$ cat config.mk
export PLATFORM = ihp-sg13g2
export DESIGN_NAME = split_48_flat
export DESIGN_NICKNAME = d
export VERILOG_FILES = /design/src/rtl/split_48_if.sv /design/src/rtl/split_48.sv /design/src/flat_wrapper.sv
export SDC_FILE = /design/constraint.sdc
export NUM_CORES = 1
export LEC_CHECK = 0
export ABC_AREA = 1
export BUFFER_PORTS_ARGS = -buffer_cell sg13g2_buf_2
export CAP_MARGIN = 20
export CORE_AREA = 20 20 149 152
export CTS_CLUSTER_DIAMETER = 80
export DETAILED_ROUTE_END_ITERATION = 8
export DIE_AREA = 0 0 169 172
export GPL_TIMING_DRIVEN = 1
export PLACE_DENSITY_LB_ADDON = 0.12
export SLEW_MARGIN = 0
export SYNTH_ARGS = -nofsm -noshare
export SYNTH_HDL_FRONTEND = slang
export SYNTH_SLANG_ARGS = --single-unit
$ cat constraint.sdc
create_clock -name clk -period 1.7 [get_ports clk]
set_clock_uncertainty 0.1 [all_clocks]
set_input_delay 0.17 -clock clk [delete_from_list [all_inputs] [get_ports clk]]
set_output_delay 0.17 -clock clk [all_outputs]
set_load 0.005 [all_outputs]
$ cat src/rtl/split_48_if.sv
// split_48_if: input and output handshake bundle for split_48.
// Optional macro SPLIT_LAST_EN adds the dout_last marker.
interface split_48_if #(
   parameter int unsigned DW = 24
);

   logic            din_flag;
   logic [2*DW-1:0] din;
   logic            din_ready;
   logic [DW-1:0]   dout;
   logic            dout_flag;
   logic            dout_ready;
   logic            busy;
`ifdef SPLIT_LAST_EN
   logic            dout_last;
`endif

   // Upstream/downstream environment view
   modport master (
      output din_flag,
      output din,
      input  din_ready,
      input  dout,
      input  dout_flag,
      output dout_ready,
`ifdef SPLIT_LAST_EN
      input  dout_last,
`endif
      input  busy
   );

   // Splitter view
   modport slave (
      input  din_flag,
      input  din,
      output din_ready,
      output dout,
      output dout_flag,
      input  dout_ready,
`ifdef SPLIT_LAST_EN
      output dout_last,
`endif
      output busy
   );

endinterface

$ cat src/rtl/split_48.sv
// split_48: splits one 2*DW-bit word into two DW-bit beats, upper half first.
// Optional macro SPLIT_LAST_EN drives dout_last high while the lower half is presented.
module split_48 #(
   parameter int unsigned DW = 24
) (
   input  logic       clk,
   input  logic       rst,
   split_48_if.slave  bus
);

   typedef enum logic [1:0] {StIdle, StHi, StLo} state_e;

   state_e          state_q, state_d;
   logic [DW-1:0]   dout_q, dout_d;
   logic [DW-1:0]   lo_buf_q, lo_buf_d;
   logic            dout_flag_q, dout_flag_d;
   logic            din_ready;
   logic            in_xfer;
   logic            out_beat;

   assign in_xfer  = bus.din_flag & din_ready;
   assign out_beat = dout_flag_q & bus.dout_ready;

   // Input ready: LO may take the next word only if its low half leaves this cycle
   always_comb begin
      din_ready = 1'b0;
      if (!rst) begin
         unique case (state_q)
            StIdle:  din_ready = 1'b1;
            StHi:    din_ready = 1'b0;
            StLo:    din_ready = bus.dout_ready;
            default: din_ready = 1'b0;
         endcase
      end
   end

   // Next-state and datapath updates
   always_comb begin
      state_d     = state_q;
      dout_d      = dout_q;
      lo_buf_d    = lo_buf_q;
      dout_flag_d = dout_flag_q;
      unique case (state_q)
         StIdle: begin
            if (in_xfer) begin
               dout_d      = bus.din[2*DW-1:DW];
               lo_buf_d    = bus.din[DW-1:0];
               dout_flag_d = 1'b1;
               state_d     = StHi;
            end
         end
         StHi: begin
            if (out_beat) begin
               dout_d  = lo_buf_q;
               state_d = StLo;
            end
         end
         StLo: begin
            if (out_beat) begin
               if (in_xfer) begin
                  // Reload without a bubble
                  dout_d   = bus.din[2*DW-1:DW];
                  lo_buf_d = bus.din[DW-1:0];
                  state_d  = StHi;
               end else begin
                  dout_flag_d = 1'b0;
                  state_d     = StIdle;
               end
            end
         end
         default: begin
            state_d     = StIdle;
            dout_flag_d = 1'b0;
         end
      endcase
   end

   // State and datapath registers
   always_ff @(posedge clk) begin
      if (rst) begin
         state_q     <= StIdle;
         dout_q      <= '0;
         lo_buf_q    <= '0;
         dout_flag_q <= 1'b0;
      end else begin
         state_q     <= state_d;
         dout_q      <= dout_d;
         lo_buf_q    <= lo_buf_d;
         dout_flag_q <= dout_flag_d;
      end
   end

`ifdef SPLIT_LAST_EN
   logic last_q;

   // Marker follows state: LO always has dout_flag set, so it tracks the low-half beat
   always_ff @(posedge clk) begin
      if (rst) begin
         last_q <= 1'b0;
      end else begin
         last_q <= (state_d == StLo);
      end
   end

   assign bus.dout_last = last_q;
`endif

   assign bus.din_ready = din_ready;
   assign bus.dout      = dout_q;
   assign bus.dout_flag = dout_flag_q;
   assign bus.busy      = (state_q != StIdle);

endmodule

$ cat src/flat_wrapper.sv
// flat-port wrapper written by rule: the top's interface ports become plain ports
module split_48_flat 
#(
   parameter int unsigned DW = 24
)
  (clk, rst, bus_din_flag, bus_din, bus_din_ready, bus_dout, bus_dout_flag, bus_dout_ready, bus_busy);
  split_48_if #(.DW(DW)) bus_i ();
  input  logic clk;
  input  logic rst;
  input wire logic [$bits(bus_i.din_flag)-1:0] bus_din_flag;
  input wire logic [$bits(bus_i.din)-1:0] bus_din;
  output wire logic [$bits(bus_i.din_ready)-1:0] bus_din_ready;
  output wire logic [$bits(bus_i.dout)-1:0] bus_dout;
  output wire logic [$bits(bus_i.dout_flag)-1:0] bus_dout_flag;
  input wire logic [$bits(bus_i.dout_ready)-1:0] bus_dout_ready;
  output wire logic [$bits(bus_i.busy)-1:0] bus_busy;
  assign bus_i.din_flag = bus_din_flag;
  assign bus_i.din = bus_din;
  assign bus_din_ready = bus_i.din_ready;
  assign bus_dout = bus_i.dout;
  assign bus_dout_flag = bus_i.dout_flag;
  assign bus_i.dout_ready = bus_dout_ready;
  assign bus_busy = bus_i.busy;
  split_48 #(.DW(DW)) u_core (.clk(clk), .rst(rst), .bus(bus_i));
endmodule
==> summary.md, run 1 <==
| Metric | Value |
|---|---|
| Global route overflow | 0 |
| H-tree depth | 3 |
| Share of layout cells above drive strength 1 | 0.191 |
| Longest Clk Path Bufs | 2 |
| Area of the die | between 20,000 and 30,000 um^2 |
| DRC Markers | 0 |
| Hold depth | 3 |
| Antenna cells | 0 |
| I/O Buffers | 78 |
| Worst EP required | 1.72 ns |
| Clk root buf | buf_4 |
| Pin count of the biggest net entering global routing | 9 |
| Core Util, Final | 0.376 |
| Post-CTS repair timing setup buffer count | 0 |
| Area of the core | 16,500 um^2 |
| CP max-delay cell | dlygate4sd3_1 |
| Maximum clock frequency | around 680 MHz |
| R2R depth | 8 |
| Metal4 Wirelength | about 160 um |
| Metal3 routed WL | 4820 um |
| Top cells by area, synth | dfrbpq_1, nor2b_1, nand2_1 |
| Initial Util | 0.297 |
| Fin. max-slew vios | 0 |
| CTS tree | done |
| DPL Wire Length | 8530 um |
| GRT Overall Usage | 0.0501 |
| Critical path's largest stage delay | around 0.36 ns |
| Syn Area/Cell | 14.5 um^2 |
| Via/cell ratio | ~4.7 |
| Final setup violation count | 0 |
| Worst path arrival time | 1.48 ns |
| Syn Inst Count | 339 |
| Dominant cell type by area after synthesis | dfrbpq_1 |
| Setup_tns | 0 ns |
| Pins over their fanout limit | 0 |
| Layout Cells excl Fill | ~500 |
| Slew HR | 0.897 |
| Commonest cells in the netlist | nand2_1, dfrbpq_1, nor2_1, nor2b_1, inv_1 |
| Yosys top cell area share | 0.508 |
| Total CTS buffers | 9 |
| Sequential area share after synthesis | 0.508 |
| Post-route ant nets | 0 |
| Min-Delay Path Class | input pin to flop |
| Crit Reg-Reg Endpoint | u_core.lo_buf_q[9]$_SDFFE_PP0P_ |
| Yosys reg bits | 51 |
| Avg WL per Cell | 21.0 um |
| Critical path's top delay family | buffers and inverters |
| I/O pin count | slightly below 80 |
| WL Metal2 | 5470 um |
| Die width | 169 um |
| MaxCap Viol Count | 0 |
| Top_reg_cell synth | dfrbpq_1 |
| CP Capture Type | flop |
| P&R area growth vs syn | 26.4% |
| Clock Latency Late Sink | 0.23 ns |
| Final worst path period share | 0.863 |
| Routability cong. | ~0.5 |
| Via count | 2,344 |
| Tap Count | 0 |
| Initial antenna violation count | 0 |
| YS warnings | 1 |
| Count leader, synth | nand2_1 |
| Number of detailed-route iterations in the first pass | 4 |
| Placed Cells | 476 |
| Vias in the first global route | about 2,500 |
| Rows | 34 |
| Max IR drop VDD | 5.50 mV |
| Sequence of cells on the critical path | dlygate4sd3_1, buf_2, nor2_2, nand2_1, nor2b_2, nand2_2, buf_1, buf_1, nor2_1, nor3_1 |
| Pwr per Cell Area | 409 nW/um^2 |
| Kind of critical path | input pin to flop |
| Storage cell area | 2500 um^2 |
| 1st-iter DRT viols | 85 |
| Clock sink count | 51 |
| CP max FO | 8 |
| Hold_sp | bus_din[6] |
| Static leakage | 0.664 uW |
| R2R Setup Slk | 0.39 ns |
| Startpoint types | input pin |
| Crit path top cell by count | buf_1 |
| Origin of the critical flop-to-flop path | u_core.state_q[1]$_SDFFE_PP0P_ |
| Multi-input gate area | slightly below 2000 um^2 |
| Mapped cell area | 4910 um^2 |
| Hold Path Sink | u_core.lo_buf_q[6]$_SDFFE_PP0P_ |
| Height of the die | around 170 um |
| First-pass GRT wire length | 16,000 um |
| Measured slew at the worst slew-check pin | 0.257 ns |
| Final hold violation count | 0 |
| Fillers | 1,119 |
| CP Buf/Inv Count | 4 |
| Final WL | between 10,000 and 15,000 um |
| Fin nets | 546 |
| Status | complete, no violations |
| Worst-path clk slew | roughly 0.05 ns |
| RSZ-0062 raised after global routing | false |
| Min Tclk post-route | 1.47 ns |
| Synth cell types | 21 |
-- cell usage in the layout, fill, tap and decap left out, drive strengths merged --
cell type / n
a21oi: 27
and3: 1
buf: 119
dfrbpq: 51
dlygate4sd3: 7
inv: 35
nand2: 55
nand2b: 1
nand3: 25
nor2: 50
nor2b: 49
nor3: 24
o21ai: 2
tiehi: 51
-- sequential cells by signal (all words and copies together), names as in the netlist --
register and cells:
u_core.bus.dout 24, u_core.bus.dout_flag 1, u_core.state_q 2, u_core.lo_buf_q 24
-- area by class of cell --
class | count | area share
clock buffers | 9 | 0.0210
repair buffers | 117 | 0.170
multi-input cells | 234 | 0.315
flip-flops and latches | 51 | 0.402
clock inverters | 5 | 0.00438
tie cells | 51 | 0.0596
inverters | 30 | 0.0275
-- worst register-to-register path, stage delays in order (launching register included) --
cell,delay [ns]
dfrbpq_1,0.25
nand2_1,0.08
nand2_1,0.06
nor2b_2,0.05
nand2_2,0.07
buf_1,0.18
buf_1,0.22
nor2_1,0.07
nor3_1,0.11
-- how the worst max path moves through the flow --
stage / start / end / depth (start not counted)
6_report: rst / u_core.lo_buf_q[23]$_SDFFE_PP0P_ / 10
3_5_place_dp: rst / u_core.bus.dout[15]$_SDFFE_PP0P_ / 10
2_1_floorplan: u_core.state_q[1]$_SDFFE_PP0P_ / u_core.bus.dout[10]$_SDFFE_PP0P_ / 9
5_1_grt: rst / u_core.bus.dout[20]$_SDFFE_PP0P_ / 11
3_3_place_gp: bus_dout_ready / u_core.lo_buf_q[8]$_SDFFE_PP0P_ / 8
4_1_cts: rst / u_core.bus.dout[15]$_SDFFE_PP0P_ / 11
-- through the flow --
step	area, um^2	hold slack [ns]	setup WS, ns	power, uW
3_3_place_gp	5940	0.199	0.388	2090
2_1_floorplan	5280	0.186	0.691	1970
3_5_place_dp	5940	0.199	0.351	2090
4_1_cts	6110	0.00271	0.233	2570
5_1_grt	6210	0.00218	0.116	2670
6_report	6210	0.0196	0.232	2540
-- power by group --
part	total, uW	internal [uW]	switching (uW)
registers	1750	1720	28.9
logic	315	154	161
clock network	471	204	267
total	2540	2080	457
-- routing by layer --
| metal | up-vias | global-route usage | share of wire |
|---|---|---|---|
| Metal5 | - | 0 | 0 |
| Metal3 | 29 | 0.0822 | 0.46 |
| Metal4 | 0 | 0 | 0.015 |
| Metal1 | 1364 | - | - |
| Metal2 | 951 | 0.124 | 0.52 |
-- timing repair --
item / CTS / global route
gates resized for setup: 0 / 0
endpoints found under the hold margin: 2 / 6
hold buffers: 1 / 6
-- cells by family (layout without fill, tap and decap cells) --
family / Yosys count / in the layout / share of synthesized area
AND/OR/NAND/NOR: 205 / 205 / 0.345
buffers and inverters: 53 / 161 / 0.0916
flip-flops: 51 / 51 / 0.508
AO/OA/AOI/OAI: 29 / 29 / 0.0535
other: 1 / 51 / 0.00148
(Power assumes the default switching activity.)
==> run 2, diff against run 1 <==
--- a/config.mk
+++ b/config.mk
@@ -14,6 +14,7 @@
 export DIE_AREA = 0 0 169 172
 export GPL_TIMING_DRIVEN = 1
 export PLACE_DENSITY_LB_ADDON = 0.12
+export REMOVE_ABC_BUFFERS = 1
 export SLEW_MARGIN = 0
 export SYNTH_ARGS = -nofsm -noshare
 export SYNTH_HDL_FRONTEND = slang
==> run 2 against run 1 <==
  * Sequential power is essentially flat
  * Clock power grew 1%
  * Die area is the same
  * Combinational power is essentially flat
  * Cell count shrank 0.40%
  * Setup slack gained 0.068 ns
  * Routed wire length grew 1.8%
  * Sequential share of layout area grew 0.22 points
  * Total power grew 0.20%
  * Global-route usage grew 0.16 points
  * Maximum frequency grew 4.9%
  * Via count shrank 1.4%
  * Critical path type is now flop to flop
  * Critical endpoint is now u_core.bus.dout[19]$_SDFFE_PP0P_
  * Largest cell class unchanged
==> summary.md, run 2 (same netlist as run 1, synthesis figures left out) <==
| Metric | Value |
|---|---|
| Flop pwr share | 0.688 |
| Die width | around 170 um |
| Multi-input gate area | 1960 um^2 |
| Core Util, Final | 0.373 |
| Number of detailed-route iterations in the first pass | 4 |
| Clock Power Share | 0.188 |
| Vias in the first global route | 2,533 |
| Layout Cells excl Fill | slightly below 500 |
| Pin count of the biggest net entering global routing | 9 |
| Post-route ant nets | 0 |
| Global route overflow | 0 |
| P_sw | 465 uW |
| Area of the die | 29,100 um^2 |
| Height of the die | 172 um |
| Hold_sp | bus_din[16] |
| Slew HR | 0.905 |
| Hold depth | 3 |
| DPL Wire Length | 8520 um |
| R2R Setup Slk | 0.30 ns |
| Static leakage | ~0.66 uW |
| I/O Buffers | 78 |
| Initial Util | 0.297 |
| Clk root buf | buf_4 |
| Share of layout cells above drive strength 1 | 0.196 |
| Fillers | 1,127 |
| Worst EP required | 1.72 ns |
| GRT Overall Usage | 0.0518 |
| Fin. max-slew vios | 0 |
| RSZ-0062 raised after global routing | false |
| Antenna cells | 0 |
| WL Metal2 | 5850 um |
| Most frequent cells in the layout | buf_2, nand2_1, dfrbpq_1, tiehi |
| Total CTS buffers | 9 |
| Final setup violation count | 0 |
| MaxCap Viol Count | 0 |
| R2R depth | 7 |
| Fin nets | 544 |
| Area of the core | 16,500 um^2 |
| H-tree depth | 3 |
| Placed Cells | 477 |
| Storage cell area | 2500 um^2 |
| Final hold violation count | 0 |
| Rows | 34 |
| Worst-path clk slew | 0.05 ns |
| Min-Delay Path Class | input pin to flop |
| Status | complete, no violations |
| Tap Count | 0 |
| Sw Ratio | 0.183 |
| CP Capture Type | flop |
| Pins over their fanout limit | 0 |
| Measured slew at the worst slew-check pin | 0.239 ns |
| Initial antenna violation count | 0 |
| Kind of critical path | flop to flop |
| Crit Reg-Reg Endpoint | u_core.bus.dout[19]$_SDFFE_PP0P_ |
| P&R area growth vs syn | 25.7% |
| Pint | 2080 uW |
| Origin of the critical flop-to-flop path | u_core.state_q[0]$_SDFFE_PP0P_ |
| I/O pin count | 79 |
| Max IR drop VDD | around 4.4 mV |
| Metal4 Wirelength | 53 um |
| Final WL | 10,600 um |
| Commonest non-fill, non-tap cell in the layout | buf_2 |
| Via/cell ratio | 4.67 |
| Gate power share | 0.124 |
| Pwr per Cell Area | 412 nW/um^2 |
| First-pass GRT wire length | 16,500 um |
| Clock Latency Late Sink | 0.23 ns |
| Metal3 routed WL | 4730 um |
| DRC Markers | 0 |
| 1st-iter DRT viols | just under 90 |
| Hold Path Sink | u_core.lo_buf_q[16]$_SDFFE_PP0P_ |
| CP max FO | 8 |
| DP Area | 5950 um^2 |
| Longest Clk Path Bufs | 2 |
| Maximum clock frequency | between 700 and 800 MHz |
| Final worst path period share | 0.823 |
| CTS tree | done |
| Avg WL per Cell | 21.5 um |
| Worst path arrival time | 1.42 ns |
| Clock sink count | 51 |
| Via count | 2,312 |
| Design area | 6170 um^2 |
| Min Tclk post-route | about 1.4 ns |
| Routability cong. | approximately 0.5 |
| Startpoint types | flop |
run 2: changes by cell type in the layout (fill, tap and decap cells not counted):
cell | before | now
buf_2 | 78 | 79
nand2b_2 | 0 | 1
nand2b_1 | 1 | 0
dlygate4sd3_1 | 7 | 4
run 2: area by class of cell:
class,count,share of cell area
Multi-Input combinational cell,234,0.318
Sequential cell,51,0.405
Clock inverter,5,0.00441
Inverter,30,0.0276
Timing Repair Buffer,115,0.164
Clock buffer,9,0.0212
Tie cell,51,0.0599
run 2: routing by layer:
metal	part of all wire	vias to the layer above	track usage
Metal2	0.55	941	0.130
Metal4	0.0050	0	0
Metal3	0.44	10	0.0834
Metal5	0	-	0
Metal1	-	1361	-
run 2: metrics by stage:
step | TNS (ns) | worst slack [ns] | hold WS, ns | total power, uW
6_report | 0 | 0.300 | 0.0189 | 2540
5_1_grt | 0 | 0.127 | 0.00203 | 2680
4_1_cts | 0 | 0.104 | 0.00326 | 2580
3_5_place_dp | 0 | 0.124 | 0.198 | 2090
3_3_place_gp | 0 | 0.0980 | 0.194 | 2090
2_1_floorplan | -7.54 | -0.314 | 0.123 | 1940
run 2: power groups by stage:
stage                     sequential (uW)  clock [uW]  combinational [uW]
after floorplan                      1770           0                 170
after global placement               1770           0                 315
after detailed placement             1780           0                 315
after CTS                            1750         509                 316
after global routing                 1750         563                 365
final                                1750         478                 314
run 2: worst max-delay path by stage:
| stage | cells past startpoint | from | to | slack, ns |
|---|---|---|---|---|
| floorplan | 6 | u_core.state_q[0]$_SDFFE_PP0P_ | u_core.bus.dout[0]$_SDFFE_PP0P_ | -0.31 |
| CTS | 7 | u_core.state_q[0]$_SDFFE_PP0P_ | u_core.bus.dout[19]$_SDFFE_PP0P_ | 0.10 |
| global placement | 7 | u_core.state_q[0]$_SDFFE_PP0P_ | u_core.bus.dout[19]$_SDFFE_PP0P_ | 0.1 |
| detailed placement | 7 | u_core.state_q[0]$_SDFFE_PP0P_ | u_core.bus.dout[19]$_SDFFE_PP0P_ | 0.12 |
| finish | 7 | u_core.state_q[0]$_SDFFE_PP0P_ | u_core.bus.dout[19]$_SDFFE_PP0P_ | 0.30 |
| global route | 7 | u_core.state_q[0]$_SDFFE_PP0P_ | u_core.bus.dout[19]$_SDFFE_PP0P_ | 0.13 |
run 2: what timing repair did:
| action | in CTS | in global routing |
|---|---|---|
| gates resized for setup | 0 | 1 |
| setup buffers | 0 | 0 |
| hold buffers | 0 | 4 |
| endpoints found under the setup margin | 0 | 6 |
| hold endpoints to repair | 0 | 4 |
run 2: critical path: stages, from the launching register on:
cell and delay [ns]:
dfrbpq_1 0.21, inv_2 0.05, nor2_2 0.20, nand2b_2 0.21
nand2_2 0.17, buf_1 0.18, nand2_1 0.09, nor2b_1 0.08
==> run 3, diff against run 2 <==
==> constraint.sdc (replaced) <==
create_clock -name clk -period 1.4 [get_ports clk]
set_clock_uncertainty 0.1 [all_clocks]
set_input_delay 0.14 -clock clk [delete_from_list [all_inputs] [get_ports clk]]
set_output_delay 0.14 -clock clk [all_outputs]
set_load 0.005 [all_outputs]
==> run 3 against run 2 <==
  * Sequential cell count is the same
  * Clock-buffer cell count unchanged
  * Total power grew 23%
  * Highest routed layer unchanged
  * Die area is the same
  * Critical path depth grew 1
  * Maximum frequency increased by 9.0%
  * First-iteration DRC count is 34% lower
  * Largest power group unchanged
  * Non-clock buffer count grew 25
==> summary.md, run 3 (same netlist as run 1, synthesis figures left out) <==
| Metric | Value |
|---|---|
| Height of the die | 172 um |
| Hold_sp | bus_din[9] |
| Global route overflow | 0 |
| Worst EP required | approximately 1.4 ns |
| First-pass GRT wire length | 16,600 um |
| DRC Markers | 0 |
| Power Total | around 3100 uW |
| Pin count of the biggest net entering global routing | 9 |
| CP max FO | 8 |
| Vias in the first global route | roughly 2,600 |
| Worst-path clk slew | 0.05 ns |
| Final WL | between 10,000 and 15,000 um |
| Area of the core | 16,500 um^2 |
| Final setup violation count | 0 |
| MaxCap Viol Count | 0 |
| Die width | about 170 um |
| P&R area growth vs syn | 33.7% |
| Maximum clock frequency | 778 MHz |
| Total CTS buffers | 9 |
| Worst path arrival time | 1.30 ns |
| Via count | 2,382 |
| Worst setup margin | 0.115 ns |
| Final worst path period share | 0.918 |
| Clock sink count | around 50 |
| Number of detailed-route iterations in the first pass | 4 |
| Hold depth | 3 |
| Fillers | 1,126 |
| GRT Overall Usage | 0.0515 |
| Hold Path Sink | u_core.lo_buf_q[9]$_SDFFE_PP0P_ |
| I/O Buffers | 78 |
| CP Capture Type | flop |
| Clk root buf | buf_4 |
| Design area | around 6600 um^2 |
| Via/cell ratio | 4.58 |
| Area of the die | 29,100 um^2 |
| I/O pin count | 79 |
| Commonest non-fill, non-tap cell in the layout | buf_2 |
| Measured slew at the worst slew-check pin | between 0.15 and 0.2 ns |
| Initial Util | 0.297 |
| Share of layout cells above drive strength 1 | 0.202 |
| Core Util, Final | 0.397 |
| Fin. max-slew vios | 0 |
| Multi-input gate area | about 2000 um^2 |
| 1st-iter DRT viols | 59 |
| R2R Setup Slk | 0.12 ns |
| Startpoint types | flop |
| R2R depth | 8 |
| Most frequent cells in the layout | buf_2, nand2_1, dfrbpq_1, tiehi |
| RSZ-0062 raised after global routing | false |
| Crit Reg-Reg Endpoint | u_core.lo_buf_q[6]$_SDFFE_PP0P_ |
| Tap Count | 0 |
| Clock Latency Late Sink | ~0.23 ns |
| Kind of critical path | flop to flop |
| Avg WL per Cell | 20.1 um |
| DPL Wire Length | between 8000 and 9000 um |
| Fin nets | 569 |
| Routability cong. | 0.501 |
| Antenna cells | 0 |
| Storage cell area | 2500 um^2 |
| H-tree depth | 3 |
| Slew HR | 0.929 |
| DP Area | around 6000 um^2 |
| Min Tclk post-route | between 1 and 1.5 ns |
| Post-route ant nets | 0 |
| Pwr per Cell Area | between 400 and 500 nW/um^2 |
| Min-Delay Path Class | input pin to flop |
| Max IR drop VDD | approximately 6.2 mV |
| Rows | 34 |
| Initial antenna violation count | 0 |
| Pins over their fanout limit | 0 |
| Longest Clk Path Bufs | 2 |
| CTS tree | done |
| Static leakage | 0.643 uW |
| Origin of the critical flop-to-flop path | u_core.state_q[1]$_SDFFE_PP0P_ |
| Post-place setup slack | between 0.07 and 0.08 ns |
| Status | complete, no violations |
| Final hold violation count | 0 |
run 3: cell types whose count changed in the layout (fill, tap and decap cells not counted), sizes merged:
cell,before,now
buf,120,127
dlygate4sd3,4,22
run 3: worst max-delay path by stage:
stage	slack [ns]	start	to
finish	0.12	u_core.state_q[1]$_SDFFE_PP0P_	u_core.lo_buf_q[6]$_SDFFE_PP0P_
global route	0.01	u_core.state_q[0]$_SDFFE_PP0P_	u_core.lo_buf_q[6]$_SDFFE_PP0P_
CTS	0.08	u_core.bus.dout_flag$_SDFFE_PP0P_	u_core.bus.dout[10]$_SDFFE_PP0P_
detailed placement	0.07	bus_dout_ready	u_core.bus.dout[10]$_SDFFE_PP0P_
global placement	0.11	bus_dout_ready	u_core.bus.dout[10]$_SDFFE_PP0P_
floorplan	-0.61	u_core.state_q[0]$_SDFFE_PP0P_	u_core.bus.dout[0]$_SDFFE_PP0P_
run 3: stage by stage:
stage	std cells	hold WS, ns	TNS (ns)
6_report	520	0.0143	0
5_1_grt	520	0.00710	0
3_5_place_dp	480	0.199	0
4_1_cts	516	0.00568	0
3_3_place_gp	480	0.195	0
2_1_floorplan	366	0.0927	-15.03
run 3: layout make-up:
type / count / area share
inverters: 30 / 0.0260
repair buffers: 140 / 0.214
tie cells: 51 / 0.0564
flip-flops and latches: 51 / 0.380
clock buffers: 9 / 0.0199
clock inverters: 5 / 0.00414
multi-input cells: 234 / 0.299
run 3: routing by layer:
metal / wire, um / track usage
Metal3: 4510 / 0.0809
Metal2: 5890 / 0.132
Metal5: 0 / 0
Metal4: 77 / 0
run 3: repair_timing:
action | in CTS | in global routing
setup buffers | 0 | 4
hold endpoints to repair | 22 | 0
gates resized for setup | 0 | 1
hold buffers | 22 | 0
endpoints found under the setup margin | 0 | 8
run 3: critical path: stages, from the launching register on:
cell      delay, ns
dfrbpq_1       0.22
nand2_1        0.05
nand2_1        0.07
nor2b_2        0.10
nand2_2        0.18
buf_2          0.16
buf_1          0.15
nor2_1         0.08
nor3_1         0.05
run 3: power by group:
part	internal (uW)	switching [uW]	total, uW
sequential	2090	34.2	2130
combinational	223	201	425
clock	248	327	576
